### src/rtl/traffic_light_monitor.sv
`default_nettype none
// ============================================================================
// traffic_light_monitor : decodes lamp + 7-seg lines into phases, times each
// phase, counts G->Y->R->G cycles and flags lamp/display/sequence/length errors.
// Revision : 1.0
// ============================================================================
module traffic_light_monitor #(
    parameter int G_MIN = 6,
    parameter int Y_LEN = 2,
    parameter int R_MIN = 9
) (
    input  logic       ck,
    input  logic       rs,
    input  logic       x,
    input  logic       d,
    input  logic       v,
    input  logic [7:0] hex,
    output logic [1:0] phase,
    output logic       held,
    output logic [7:0] phase_len,
    output logic       len_valid,
    output logic       err,
    output logic [2:0] err_code,
    output logic [7:0] err_cnt,
    output logic [7:0] cycle_cnt
);

    localparam logic [7:0] c_hex_green  = 8'hF8;
    localparam logic [7:0] c_hex_yellow = 8'hA8;
    localparam logic [7:0] c_hex_red    = 8'h90;
    localparam logic [7:0] c_hex_blank  = 8'hFF;
    localparam logic [7:0] c_g_min      = 8'(G_MIN);
    localparam logic [7:0] c_y_len      = 8'(Y_LEN);
    localparam logic [7:0] c_r_min      = 8'(R_MIN);

    typedef enum logic [2:0] {
        S_IDLE   = 3'd0,
        S_GREEN  = 3'd1,
        S_YELLOW = 3'd2,
        S_RED    = 3'd3,
        S_HOLD   = 3'd4
    } state_t;

    // RED and HOLD share one phase code so RED<->HOLD never closes the phase
    function automatic logic [1:0] phase_of(input state_t s);
        case (s)
            S_GREEN:        phase_of = 2'd1;
            S_YELLOW:       phase_of = 2'd2;
            S_RED, S_HOLD:  phase_of = 2'd3;
            default:        phase_of = 2'd0;
        endcase
    endfunction

    state_t     state_q, state_d, lamp_state;
    logic [7:0] run_q, run_d;
    logic       unq_q, unq_d;
    logic       hold_seen_q, hold_seen_d;
    logic       from_y_q, from_y_d;
    logic [7:0] phase_len_q, phase_len_d;
    logic       len_valid_q, len_valid_d;
    logic       err_q, err_d;
    logic [2:0] err_code_q, err_code_d;
    logic [7:0] err_cnt_q, err_cnt_d;
    logic [7:0] cycle_cnt_q, cycle_cnt_d;

    logic [1:0] lamp_cnt;
    logic       lamp_ok;
    logic       hex_bad;
    logic       cur_red;
    logic       new_red;
    logic       phase_chg;
    logic       trans_ok;
    logic [7:1] err_vec;

    always_comb begin
        lamp_cnt   = {1'b0, x} + {1'b0, d} + {1'b0, v};
        lamp_ok    = (lamp_cnt == 2'd1);
        lamp_state = S_IDLE;
        if (lamp_ok) begin
            if (x)
                lamp_state = S_GREEN;
            else if (v)
                lamp_state = S_YELLOW;
            else if (hex == c_hex_blank)
                lamp_state = S_HOLD;
            else
                lamp_state = S_RED;
        end

        case (lamp_state)
            S_GREEN:  hex_bad = (hex != c_hex_green);
            S_YELLOW: hex_bad = (hex != c_hex_yellow);
            S_RED:    hex_bad = (hex != c_hex_red);
            default:  hex_bad = 1'b0;
        endcase

        cur_red   = (state_q == S_RED) || (state_q == S_HOLD);
        new_red   = (lamp_state == S_RED) || (lamp_state == S_HOLD);
        phase_chg = (state_q != S_IDLE) && (phase_of(state_q) != phase_of(lamp_state));
        trans_ok  = ((state_q == S_GREEN) && (lamp_state == S_YELLOW))
                 || ((state_q == S_YELLOW) && new_red)
                 || (cur_red && (lamp_state == S_GREEN))
                 || ((state_q == S_GREEN) && (lamp_state == S_HOLD));

        err_vec    = '0;
        err_vec[1] = (lamp_cnt > 2'd1);
        err_vec[2] = (lamp_cnt == 2'd0);
        err_vec[3] = hex_bad;
        err_vec[4] = lamp_ok && phase_chg && !trans_ok;
        // Phases entered straight from IDLE are not length-checked on close
        if (phase_chg && !unq_q) begin
            err_vec[5] = (state_q == S_YELLOW) && (run_q != c_y_len);
            err_vec[6] = (state_q == S_GREEN) && (run_q < c_g_min);
            err_vec[7] = cur_red && !hold_seen_q && (run_q < c_r_min);
        end

        err_d      = |err_vec;
        err_code_d = err_code_q;
        if (err_vec[1])
            err_code_d = 3'd1;
        else if (err_vec[2])
            err_code_d = 3'd2;
        else if (err_vec[3])
            err_code_d = 3'd3;
        else if (err_vec[4])
            err_code_d = 3'd4;
        else if (err_vec[5])
            err_code_d = 3'd5;
        else if (err_vec[6])
            err_code_d = 3'd6;
        else if (err_vec[7])
            err_code_d = 3'd7;

        err_cnt_d = err_cnt_q;
        if (err_d && (err_cnt_q != 8'hFF))
            err_cnt_d = err_cnt_q + 8'd1;

        len_valid_d = phase_chg;
        phase_len_d = phase_chg ? run_q : phase_len_q;

        cycle_cnt_d = cycle_cnt_q;
        if (cur_red && (lamp_state == S_GREEN) && from_y_q)
            cycle_cnt_d = cycle_cnt_q + 8'd1;

        state_d     = lamp_state;
        run_d       = run_q;
        unq_d       = unq_q;
        hold_seen_d = hold_seen_q;
        from_y_d    = from_y_q;
        if (!lamp_ok) begin
            run_d       = 8'd0;
            unq_d       = 1'b0;
            hold_seen_d = 1'b0;
            from_y_d    = 1'b0;
        end else if ((state_q == S_IDLE) || phase_chg) begin
            run_d       = 8'd1;
            unq_d       = (state_q == S_IDLE);
            hold_seen_d = (lamp_state == S_HOLD);
            from_y_d    = (state_q == S_YELLOW) && new_red;
        end else begin
            run_d       = (run_q == 8'hFF) ? run_q : run_q + 8'd1;
            hold_seen_d = hold_seen_q || (lamp_state == S_HOLD);
        end
    end

    always_ff @(posedge ck) begin
        if (!rs) begin
            state_q     <= S_IDLE;
            run_q       <= 8'd0;
            unq_q       <= 1'b0;
            hold_seen_q <= 1'b0;
            from_y_q    <= 1'b0;
            phase_len_q <= 8'd0;
            len_valid_q <= 1'b0;
            err_q       <= 1'b0;
            err_code_q  <= 3'd0;
            err_cnt_q   <= 8'd0;
            cycle_cnt_q <= 8'd0;
        end else begin
            state_q     <= state_d;
            run_q       <= run_d;
            unq_q       <= unq_d;
            hold_seen_q <= hold_seen_d;
            from_y_q    <= from_y_d;
            phase_len_q <= phase_len_d;
            len_valid_q <= len_valid_d;
            err_q       <= err_d;
            err_code_q  <= err_code_d;
            err_cnt_q   <= err_cnt_d;
            cycle_cnt_q <= cycle_cnt_d;
        end
    end

    assign phase     = phase_of(state_q);
    assign held      = (state_q == S_HOLD);
    assign phase_len = phase_len_q;
    assign len_valid = len_valid_q;
    assign err       = err_q;
    assign err_code  = err_code_q;
    assign err_cnt   = err_cnt_q;
    assign cycle_cnt = cycle_cnt_q;

endmodule
`default_nettype wire
### config.mk
export PLATFORM = ihp-sg13g2
export DESIGN_NAME = traffic_light_monitor
export DESIGN_NICKNAME = d
export VERILOG_FILES = /design/src/rtl/traffic_light_monitor.sv
export SDC_FILE = /design/constraint.sdc
export NUM_CORES = 1
export LEC_CHECK = 0
export CAP_MARGIN = 20
export CORE_ASPECT_RATIO = 1.75
export CORE_MARGIN = 24
export CORE_UTILIZATION = 53
export CTS_CLUSTER_SIZE = 8
export DETAILED_ROUTE_END_ITERATION = 7
export DONT_BUFFER_PORTS = 1
export PLACE_DENSITY = 0.68
export REMOVE_ABC_BUFFERS = 1
export SYNTH_ARGS = -nofsm -noshare
export SYNTH_HDL_FRONTEND = slang
export SYNTH_SLANG_ARGS = --single-unit
### constraint.sdc
create_clock -name ck -period 2.05 [get_ports ck]
set_clock_uncertainty 0.15 [all_clocks]
set_input_delay 0 -clock ck [delete_from_list [all_inputs] [get_ports ck]]
set_output_delay 0 -clock ck [all_outputs]
set_load 0.05 [all_outputs]
After elaboration in Yosys (flattened, before gate mapping)

Index checks and enable logic that the tools add are counted.

Add/sub/neg operators: 5
Magnitude comparators: 3
Eq/ne operators: 18
Mux-type cells: 18
Bitwise operators: 2
Reductions and logical operators: 37

Operators with widths:

| kind                  | count |
|---|---|
| $ne A8 B8 Y1 const B  | 4 |
| $mux W3               | 9 |
| $add A8 B1 Y8 const B | 3 |
| $eq A8 B8 Y1 const B  | 2 |
| $logic_and A1 B1 Y1   | 14 |
| $eq A3 B2 Y1 const B  | 4 |
| $pmux W2 S3           | 2 |
| $lt A8 B3 Y1 const B  | 1 |
| $lt A8 B4 Y1 const B  | 1 |
| $ne A8 B2 Y1 const B  | 1 |
| $logic_or A1 B1 Y1    | 7 |
| $reduce_bool A7 Y1    | 1 |
| $reduce_or A7 Y1      | 1 |
| $eq A3 B1 Y1 const B  | 2 |
| $eq A3 B3 Y1 const B  | 2 |
| $reduce_bool A6 Y1    | 1 |
| $reduce_or A2 Y1      | 3 |
| $mux W1               | 4 |
| $mux W2               | 2 |
| $reduce_bool A4 Y1    | 1 |
| $reduce_or A4 Y1      | 1 |
| $logic_not A1 Y1      | 3 |
| $logic_not A3 Y1      | 1 |
| $pmux W1 S3           | 1 |
| 11 further kinds      | 12 |

Register bits after elaboration: 43
Input bits: 13
Output and inout port bits: 32

Depth between registers and ports, before layout

Gate-level depths: netlist of the first run.

Depth in word-level cells: 19
Mapped depth: 9

Worst setup path after synthesis of the first run

Ideal clock, no wire load.

Path type: reg-to-reg
From: reg state_q[0]
To: reg err_cnt_q[3], in the netlist err_cnt[3]
Setup time: 0.122 ns
Data arrival time: 1.445 ns
Setup slack: 0.333 ns
Cell stages (with the launch flop): 10
Path through: dfrbpq_1 > buf_4 > nand2b_1 > nor3_1 > nand4_1 > nor4_1 > a221oi_1 > a21oi_2 > and4_1 > mux2_1

Longest elaborated chain between the ends: 9

Ends and longest elaborated chain:

| element                                                   | RTL line | source |
|---|---|---|
| from (decl)                                               | 54       | `state_t state_q, state_d, lamp_state;` |
| from (signal assigned)                                    | 180      | `state_q <= state_d;` |
| $eq A3 B3 Y1 (tied with other cells)                      | 46, 97   |  |
| $reduce_or A2 Y1 (tied with other cells)                  | 46       | `case (s)` |
| $pmux W2 S3 (tied with other cells)                       | 46       |  |
| $ne A2 B2 Y1 or $logic_or A1 B1 Y1 (tied branches)        | 99, 102  |  |
| $logic_and A1 B1 Y1 or $logic_or A1 B1 Y1 (tied branches) | 99, 103  |  |
| $logic_and A1 B1 Y1 (tied with other cells)               | 111      | `if (phase_chg && !unq_q) begin` |
| $mux W3 or $logic_and A1 B1 Y1 (tied branches)            | 111, 109 |  |
| $reduce_or A7 Y1 *                                        | 117      | `err_d = \|err_vec;` |
| $logic_and A1 B1 Y1 *                                     | 135      | `if (err_d && (err_cnt_q != 8'hFF))` |
| to (signal assigned)                                      | 189      | `err_cnt_q <= err_cnt_d;` |
| to (decl)                                                 | 63       | `logic [7:0] err_cnt_q, err_cnt_d;` |

Every way passes the cells marked *; elsewhere a longest branch is shown, timed or not.
A chain may end at the register's enable or synchronous reset.

Final worst setup path of the first run

From: in hex[1]
To: reg state_q[1]

Longest elaborated chain between the ends: 5

Ends and longest elaborated chain:

| element      | RTL line | source |
|---|---|---|
| from (decl)  | 17       | `input logic [7:0] hex,` |
| $eq A8 B8 Y1 | 84       | `else if (hex == c_hex_blank)` |
| $mux W3      | 84       |  |
| $mux W3      | 82       | `else if (v)` |
| $mux W3      | 80       | `if (x)` |
| $mux W3      | 79       | `if (lamp_ok) begin` |

No other way between the ends.

==> impl_metrics.tcl, run 1 <==
set metrics [dict create \
    crit_path_max_fanout 2 \
    antenna_found_initial 0 \
    numCtsBuffers 9 \
    drc 0 \
    place_congestion 0.496 \
    worstRegToRegCells 11 \
    r2r-start "state_q[0]" \
    worstPathRequired_ps 2020 \
    synth_mux_area_frac 0.00820 \
    setup.worst_path.end_class "flop" \
    final_max_slew_viol_count 0 \
    layout_min_cycle_time_ps 2000 \
    clk_latency_ps 230 \
    placed_area_mm2 0.00475 \
    setup_viol 0 \
    coreArea_mm2 0.00804 \
    drive_above_1_share 0.0594 \
    via_per_inst 5.75 \
    root_buffer "buf_4" \
    die_x_um 117 \
    dp_hpwl_um 6770 \
    yosysWarnings 1 \
    critPathLaunchType "input pin" \
    hold_depth 4 \
    hp-class "in -> reg" \
    power_frac_comb 0.089 \
    io_buffers 0 \
    r2r_setup_slack_ps 160 \
    finalCritPeriodShare 0.977 \
    vias 2225 \
    fin_nets 397 \
    totalWireLength_um 9030 \
    cellLeakagePower_uw 0.188 \
    synth_xor_area_frac 0.0459 \
    critPathArrivalTime_ps 1970 \
    switching_power_uw 311 \
    worstReg2RegEnd "err_cnt[4]" \
    synth_comb_area_leader "simple AND/OR/NAND/NOR gates" \
    hold_viol 0 \
    grt_busiest_layer "Metal2" \
    min_to "err_code[2]" \
    cts_buffer_depth 2 \
    fin_area_mm2 0.00534 \
    cap_violations 0 \
    intPower_uw 1370 \
    num_tap_cells 0 \
    metal2_usage 0.193 \
    clockPowerShare 0.215 \
    outcome "finished clean" \
    dpl.cell_count 338 \
    grt_pass1_vias 2069 \
    clkTransAtPathRegs_ps 50 \
    fmax_mhz 499 \
    start_util 0.550 \
    yosys.area_share.simple 0.290 \
    synth_cells 288 \
    use_metal4 0.00238 \
    dr.pass1.iters 4 \
    grt_pass1_wl_um 14000 \
    num_antenna_cells 0 \
    groute.usage.overall 0.0649 \
    synth_compound_area_frac 0.127 \
    ys_ff_latch 43 \
    drt_iter0_drc 213 \
    synth_area_per_cell_um2 15.4 \
    cts_htree_levels 3 \
    min_from "d" \
    synthToLayoutAreaGrowth_pct 20.7 \
    synth_area_mm2 0.00443 \
    die_y_um 169 \
    seqPwrFrac 0.696 \
    worst_slew_margin_rel 0.863 \
    synth.distinct_cells 33 \
    power_density_mw_per_mm2 316 \
    grt_overflow 0 \
    grt_max_degree 11 \
    wire_per_inst_um 23.3 \
    critical_path_class "in -> reg" \
    cts_sinks 43 \
    io_pins 45 \
    grt_use_metal3 0.0788 \
    fin_cells 387 \
    die_area_mm2 0.0198 \
    antenna_left 0 \
    cts_tree "done" \
    peakVddDrop_mv 2.94 \
    drv_fanout 0 \
    rows 31 \
    switching_share 0.185 \
    worstMarginPinSlew_ps 344 \
    ys_seq_area_frac 0.476 \
]
## how the worst max path moves through the flow
stage	from	end	slack (ps)	cells past startpoint
after floorplan	state_q[0]	err_cnt[3]	80	8
after global placement	state_q[2]	err_cnt[4]	210	10
final	hex[1]	state_q[1]	50	20
after detailed placement	state_q[0]	err_cnt[6]	190	9
after CTS	hex[1]	err_cnt[6]	30	11
after global routing	hex[1]	state_q[1]	-60	20
## metal layers
metal   wire length [um]  share of wire
Metal2              5180           0.57
Metal3              3210           0.36
Metal4               635          0.070
Metal5                 0              0
## power groups by stage
stage | Combinational [uW] | Sequential [uW] | Clock [uW]
final | 151 | 1170 | 362
after detailed placement | 122 | 1190 | 0
after global placement | 122 | 1190 | 0
after CTS | 140 | 1170 | 374
after global routing | 166 | 1170 | 415
after floorplan | 77.7 | 1200 | 0
## per-stage QoR
step	setup slack [ps]	hold WS (ps)	TNS (ps)	total power, uW	util
finish	46.4	11.5	0	1690	0.664
global route	-58.8	36.6	-58.8	1750	0.664
CTS	30.8	8.47	0	1690	0.638
detailed placement	191	-17.8	0	1310	0.590
global placement	215	-28.7	0	1310	0.590
floorplan	78.1	-45.3	0	1280	-
## layout by cell type, fill, tap and decap left out, types with 2 or more instances in the layout
| cell type | instances |
|---|---|
| dfrbpq_1 | 43 |
| tiehi | 43 |
| buf_1 | 38 |
| nand2_1 | 37 |
| nor2_1 | 31 |
| a21oi_1 | 29 |
| inv_1 | 23 |
| dlygate4sd3_1 | 13 |
| nand3_1 | 10 |
| o21ai_1 | 9 |
| buf_4 | 9 |
| nand2b_1 | 8 |
| nand4_1 | 8 |
| and2_1 | 7 |
| a221oi_1 | 7 |
| nor2b_1 | 7 |
| xor2_1 | 7 |
| xnor2_1 | 7 |
| nor3_1 | 6 |
| or2_1 | 5 |
| nor4_1 | 5 |
| a21o_1 | 5 |
| nor4_2 | 4 |
| and4_1 | 4 |
| or4_1 | 3 |
| a21oi_2 | 3 |
| nor3_2 | 2 |
| a22oi_1 | 2 |
| nand3b_1 | 2 |
| mux2_1 | 2 |
| buf_2 | 2 |
## logic make-up (layout without fill, tap and decap cells)
kind of cell,Yosys count,count (layout)
buf+inv,30,87
compound gates,55,55
other cells,1,43
flops,43,43
simple gates,143,143
xor+xnor,14,14
mux,2,2
## what timing repair did
action,4_1_cts,5_1_grt
hold buffers,14,0
setup buffers,0,20
gates resized for setup,0,10
setup endpoints to repair,0,10
hold endpoints to repair,25,0
## registers in the layout, indices dropped and copies added, names as in the netlist
| signal | cells |
|---|---|
| unq_q | 1 |
| run_q | 8 |
| cycle_cnt | 8 |
| err | 1 |
| err_code | 3 |
| state_q | 3 |
| err_cnt | 8 |
| hold_seen_q | 1 |
| phase_len | 8 |
| len_valid | 1 |
| from_y_q | 1 |
## cells in the mapped netlist (all sizes together)
cell type	n	area share
inv	19	0.023
and4	4	0.013
nor4	9	0.027
a21o	5	0.014
a221oi	7	0.023
o21ai	9	0.018
nand3b	2	0.0057
a21oi	32	0.067
and3	1	0.0029
tiehi	1	0.0016
and2	7	0.014
or4	3	0.0098
nand4	8	0.020
xnor2	7	0.023
nand2	37	0.061
or2	5	0.010
nor3	8	0.018
nor2	32	0.052
buf	11	0.027
mux2	2	0.0082
nand2b	9	0.018
a22oi	2	0.0049
nor2b	7	0.014
nand3	10	0.021
dfrbpq	43	0.48
xor2	7	0.023
or3	1	0.0029
## layout make-up
type / count / area (um^2)
Fill cell: 417 / 2700
Multi-Input combinational cell: 214 / 2140
Sequential cell: 43 / 2110
Timing Repair Buffer: 54 / 521
Tie cell: 43 / 312
Clock buffer: 9 / 131
Inverter: 19 / 105
Clock inverter: 5 / 27.2
## worst max-delay path: stages
cell and delay, ps:
dlygate4sd3_1 360, nand4_1 110, buf_1 90, buf_1 70, buf_1 70, buf_1 60
buf_1 60, buf_1 70, buf_1 70, buf_1 70, buf_1 70, buf_1 60
buf_1 60, buf_1 60, buf_1 60, buf_1 70, nor2_2 50, o21ai_1 60
and2_1 70, dlygate4sd3_1 360
Note: power is estimated with default switching activity, not from simulation.
==> inputs of run 2 (changes only) <==
HOLD_SLACK_MARGIN = 0.03   (was default)
==> run 2 against run 1 <==
Against the previous run:
- non-clock buffer count rose by 1
- highest routed layer unchanged
- clock power hardly changed
- die area unchanged
- routed wire length is 0.39% higher
==> impl_metrics.tcl, run 2 (synthesis results as in run 1) <==
set metrics [dict create \
    io_pins 45 \
    cts_htree_levels 3 \
    grt_overflow 0 \
    drt_iter0_drc 210 \
    grt_pass1_wl_um 14000 \
    totalWireLength_um 9060 \
    start_util 0.550 \
    fin_cells 388 \
    dr.pass1.iters 5 \
    finalCritPeriodShare 0.984 \
    path_cells "dlygate4sd3_1 > nand4_1 > buf_1 > buf_1 > buf_1 > buf_1 > buf_1 > buf_1 > buf_1 > buf_1 > buf_1 > buf_1 > buf_1 > buf_1 > buf_1 > buf_1 > nor2_1 > o21ai_1 > and2_1 > dlygate4sd3_1" \
    crit_slowest_cell "dlygate4sd3_1" \
    fin_nets 398 \
    path_common_cell "buf_1" \
    vias 2237 \
    routed.top_layer "Metal4" \
    grt_max_degree 11 \
    hold_viol 0 \
    clkTransAtPathRegs_ps 50 \
    fin_area_mm2 0.00535 \
    place_ws_ps 191 \
    drive_above_1_share 0.0567 \
    outcome "finished clean" \
    die_x_um 117 \
    dr_wl_metal4_um 633 \
    final_max_slew_viol_count 0 \
    worst_slew_margin_rel 0.862 \
    cellLeakagePower_uw 0.187 \
    num_tap_cells 0 \
    cts_buffer_depth 2 \
    die_area_mm2 0.0198 \
    die_y_um 169 \
    dpl.cell_count 338 \
    placed_area_mm2 0.00475 \
    clk_latency_ps 230 \
    setup_slack_ps 33.4 \
    fmax_mhz 496 \
    synthToLayoutAreaGrowth_pct 21.0 \
    switching_power_uw 312 \
    antenna_found_initial 0 \
    critical_path_class "in -> reg" \
    critPathArrivalTime_ps 1990 \
    hp-class "in -> reg" \
    setup_viol 0 \
    setup.worst_path.end_class "flop" \
    clockPowerShare 0.215 \
    hold_depth 4 \
    final_cell_mix "43 x dfrbpq_1, 43 x tiehi, 38 x buf_1" \
    dp_hpwl_um 6770 \
    power_density_mw_per_mm2 315 \
    intPower_uw 1380 \
    antenna_left 0 \
    wire_per_inst_um 23.4 \
    slowest_delay_ps 360 \
    cts_sinks 43 \
    peakVddDrop_mv 2.94 \
    drc 0 \
    via_per_inst 5.77 \
    drv_fanout 0 \
    place_congestion 0.496 \
    numCtsBuffers 9 \
    worstMarginPinSlew_ps 346 \
    layout_min_cycle_time_ps 2020 \
    critPathLaunchType "input pin" \
    worstRegToRegCells 10 \
    seqPwrFrac 0.695 \
    wl_metal2_um 5220 \
    rows 31 \
    switching_share 0.185 \
    worstPathRequired_ps 2020 \
    metal3WireLength_um 3210 \
    io_buffers 0 \
    grt_pass1_vias 2071 \
    groute.usage.overall 0.0651 \
    crit_path_max_fanout 2 \
    power_frac_comb 0.090 \
    coreArea_mm2 0.00804 \
    total_power_uw 1690 \
    cap_violations 0 \
    cts_tree "done" \
    num_antenna_cells 0 \
    root_buffer "buf_4" \
]
## run 2: final timing paths
| path | start | endpoint | slack (ps) |
|---|---|---|---|
| max | hex[1] | state_q[1] | 30 |
| min reg2reg | hold_seen_q | hold_seen_q | 170 |
| min | d | err_code[1] | 60 |
| max reg2reg | state_q[2] | err_cnt[3] | 140 |
## run 2: timing repair
item | in CTS | in global routing
setup endpoints to repair | 0 | 11
endpoints found under the hold margin | 27 | 0
gates resized for setup | 0 | 9
setup buffers | 0 | 20
hold buffers | 15 | 0
## run 2: layer usage
| layer | GRT usage | up-vias |
|---|---|---|
| Metal1 | - | 1178 |
| Metal2 | 0.194 | 957 |
| Metal3 | 0.0792 | 102 |
| Metal4 | 0.00238 | 0 |
| Metal5 | 0 | - |
## run 2: per-stage QoR
stage / util / hold slack (ps) / setup TNS (ps)
global route: 0.665 / 67.2 / -73.5
global placement: 0.590 / -28.7 / 0
detailed placement: 0.590 / -17.8 / 0
floorplan: - / -45.3 / 0
finish: 0.665 / 59.2 / 0
CTS: 0.640 / 50.8 / 0
## run 2: power groups by stage
stage | clock network [uW] | registers [uW] | logic (uW)
6_report | 362 | 1170 | 152
5_1_grt | 415 | 1170 | 168
4_1_cts | 374 | 1170 | 141
3_5_place_dp | 0 | 1190 | 122
3_3_place_gp | 0 | 1190 | 122
2_1_floorplan | 0 | 1200 | 77.7
## run 2: critical path: cells and delay by family
family / cells / cell delay (ps)
and+or+nand+nor: 3 / 260
AOI/OAI and AO/OA: 1 / 60
buffers and inverters: 16 / 1670
## run 2: layout make-up
| cell class | count | area, um^2 |
|---|---|---|
| Fill cell | 416 | 2690 |
| Multi-Input combinational cell | 214 | 2130 |
| Sequential cell | 43 | 2110 |
| Timing Repair Buffer | 55 | 537 |
| Tie cell | 43 | 312 |
| Clock buffer | 9 | 131 |
| Inverter | 19 | 105 |
| Clock inverter | 5 | 27.2 |
==> inputs of run 3 (changes only) <==
RECOVER_POWER = 100   (was default)
==> run 3 against run 2 <==
Against the previous run:
- register-to-register slack is essentially flat
- clock power about the same
- critical endpoint unchanged
- setup slack gained 11 ps
- total power fell by 0.30%
- worst hold slack lost 1.1 ps
==> impl_metrics.tcl, run 3 (synthesis results as in run 1) <==
set metrics [dict create \
    finalCritPeriodShare 0.978 \
    worstReg2RegEnd "err_cnt[3]" \
    drive_above_1_share 0.0490 \
    io_buffers 0 \
    nFillCells 420 \
    antenna_left 0 \
    die_area_mm2 0.0198 \
    vias 2243 \
    worst_slew_margin_rel 0.862 \
    start_util 0.550 \
    r2r_setup_slack_ps 130 \
    wire_per_inst_um 23.3 \
    antenna_found_initial 0 \
    die_y_um 169 \
    peakVddDrop_mv 2.93 \
    critical_path_class "in -> reg" \
    critPathLaunchType "input pin" \
    rows 31 \
    hold_depth 3 \
    layout_min_cycle_time_ps 2010 \
    clk_latency_ps 230 \
    clkTransAtPathRegs_ps 50 \
    grt_pass1_wl_um 14000 \
    multiInputGateArea_mm2 0.00211 \
    r2r-start "state_q[0]" \
    grt_overflow 0 \
    final_max_slew_viol_count 0 \
    placed_area_mm2 0.00475 \
    place_congestion 0.496 \
    hold_viol 0 \
    drc 0 \
    via_per_inst 5.78 \
    power_density_mw_per_mm2 316 \
    numCtsBuffers 9 \
    dr.pass1.iters 4 \
    regArea_mm2 0.00211 \
    cts_buffer_depth 2 \
    cts_tree "done" \
    worstRegToRegCells 10 \
    totalWireLength_um 9040 \
    fin_area_mm2 0.00533 \
    cap_violations 0 \
    cts_htree_levels 3 \
    outcome "finished clean" \
    dp_hpwl_um 6770 \
    critPathArrivalTime_ps 1970 \
    drt_iter0_drc 221 \
    groute.usage.overall 0.0651 \
    fin_nets 398 \
    cts_sinks 43 \
    total_power_uw 1680 \
    synthToLayoutAreaGrowth_pct 20.5 \
    hp-class "in -> reg" \
    grt_pass1_vias 2071 \
    io_pins 45 \
    crit_path_max_fanout 2 \
    setup_viol 0 \
    worstMarginPinSlew_ps 346 \
    num_tap_cells 0 \
    coreArea_mm2 0.00804 \
    die_x_um 117 \
    num_antenna_cells 0 \
    cellLeakagePower_uw 0.188 \
    fmax_mhz 499 \
    worstPathRequired_ps 2020 \
    grt_max_degree 11 \
    min_from "d" \
    setup.worst_path.end_class "flop" \
    final_cell_mix "43 x dfrbpq_1, 43 x tiehi, 38 x buf_1" \
    root_buffer "buf_4" \
    min_to "err_code[2]" \
    drv_fanout 0 \
]
-- run 3: repair_timing --
item / 4_1_cts / 5_1_grt
endpoints found under the hold margin: 27 / 0
gates resized for setup: 0 / 9
endpoints found under the setup margin: 0 / 11
setup buffers: 0 / 20
hold buffers: 15 / 0
-- run 3: layout make-up --
class                   count  area share
multi-input cells         214       0.396
flip-flops and latches     43       0.395
repair buffers             55       0.101
tie cells                  43      0.0585
clock buffers               9      0.0245
inverters                  19      0.0197
clock inverters             5     0.00511
-- run 3: through the flow --
step                cells  hold slack, ps  worst slack [ps]  utilization  setup TNS, ps
floorplan             319           -45.3              78.1            -              0
global placement      338           -28.7               215        0.590              0
detailed placement    338           -17.8               191        0.590              0
CTS                   367            50.8              30.8        0.640              0
global route          388            67.2             -73.5        0.663          -73.5
finish                388            58.1              44.7        0.663              0
-- run 3: worst max-delay path by stage --
stage               startpoint    endpoint  slack, ps  cells past startpoint
floorplan           state_q[0]  err_cnt[3]         80                      8
global placement    state_q[2]  err_cnt[4]        210                     10
detailed placement  state_q[0]  err_cnt[6]        190                      9
CTS                     hex[1]  err_cnt[6]         30                     11
global route            hex[1]  state_q[1]        -70                     20
finish                  hex[1]  state_q[1]         40                     20
-- run 3: critical path: stages --
cell	delay, ps
dlygate4sd3_1	360
nand4_1	110
buf_1	90
buf_1	70
buf_1	70
buf_1	60
buf_1	60
buf_1	60
buf_1	70
buf_1	70
buf_1	70
buf_1	60
buf_1	60
buf_1	60
buf_1	60
buf_1	70
nor2_1	60
o21ai_1	60
and2_1	70
dlygate4sd3_1	360
-- run 3: power breakdown --
group          switching [uW]  total [uW]  internal (uW)
clock network             190         359            169
registers                20.1        1170           1150
logic                    97.1         150           52.9
total                     307        1680           1370
-- run 3: per-layer routing --
metal   vias up  GRT usage  wire (um)
Metal4        0    0.00238        778
Metal5        -          0          0
Metal2      959      0.194       5040
Metal1     1177          -          -
Metal3      107     0.0792       3220
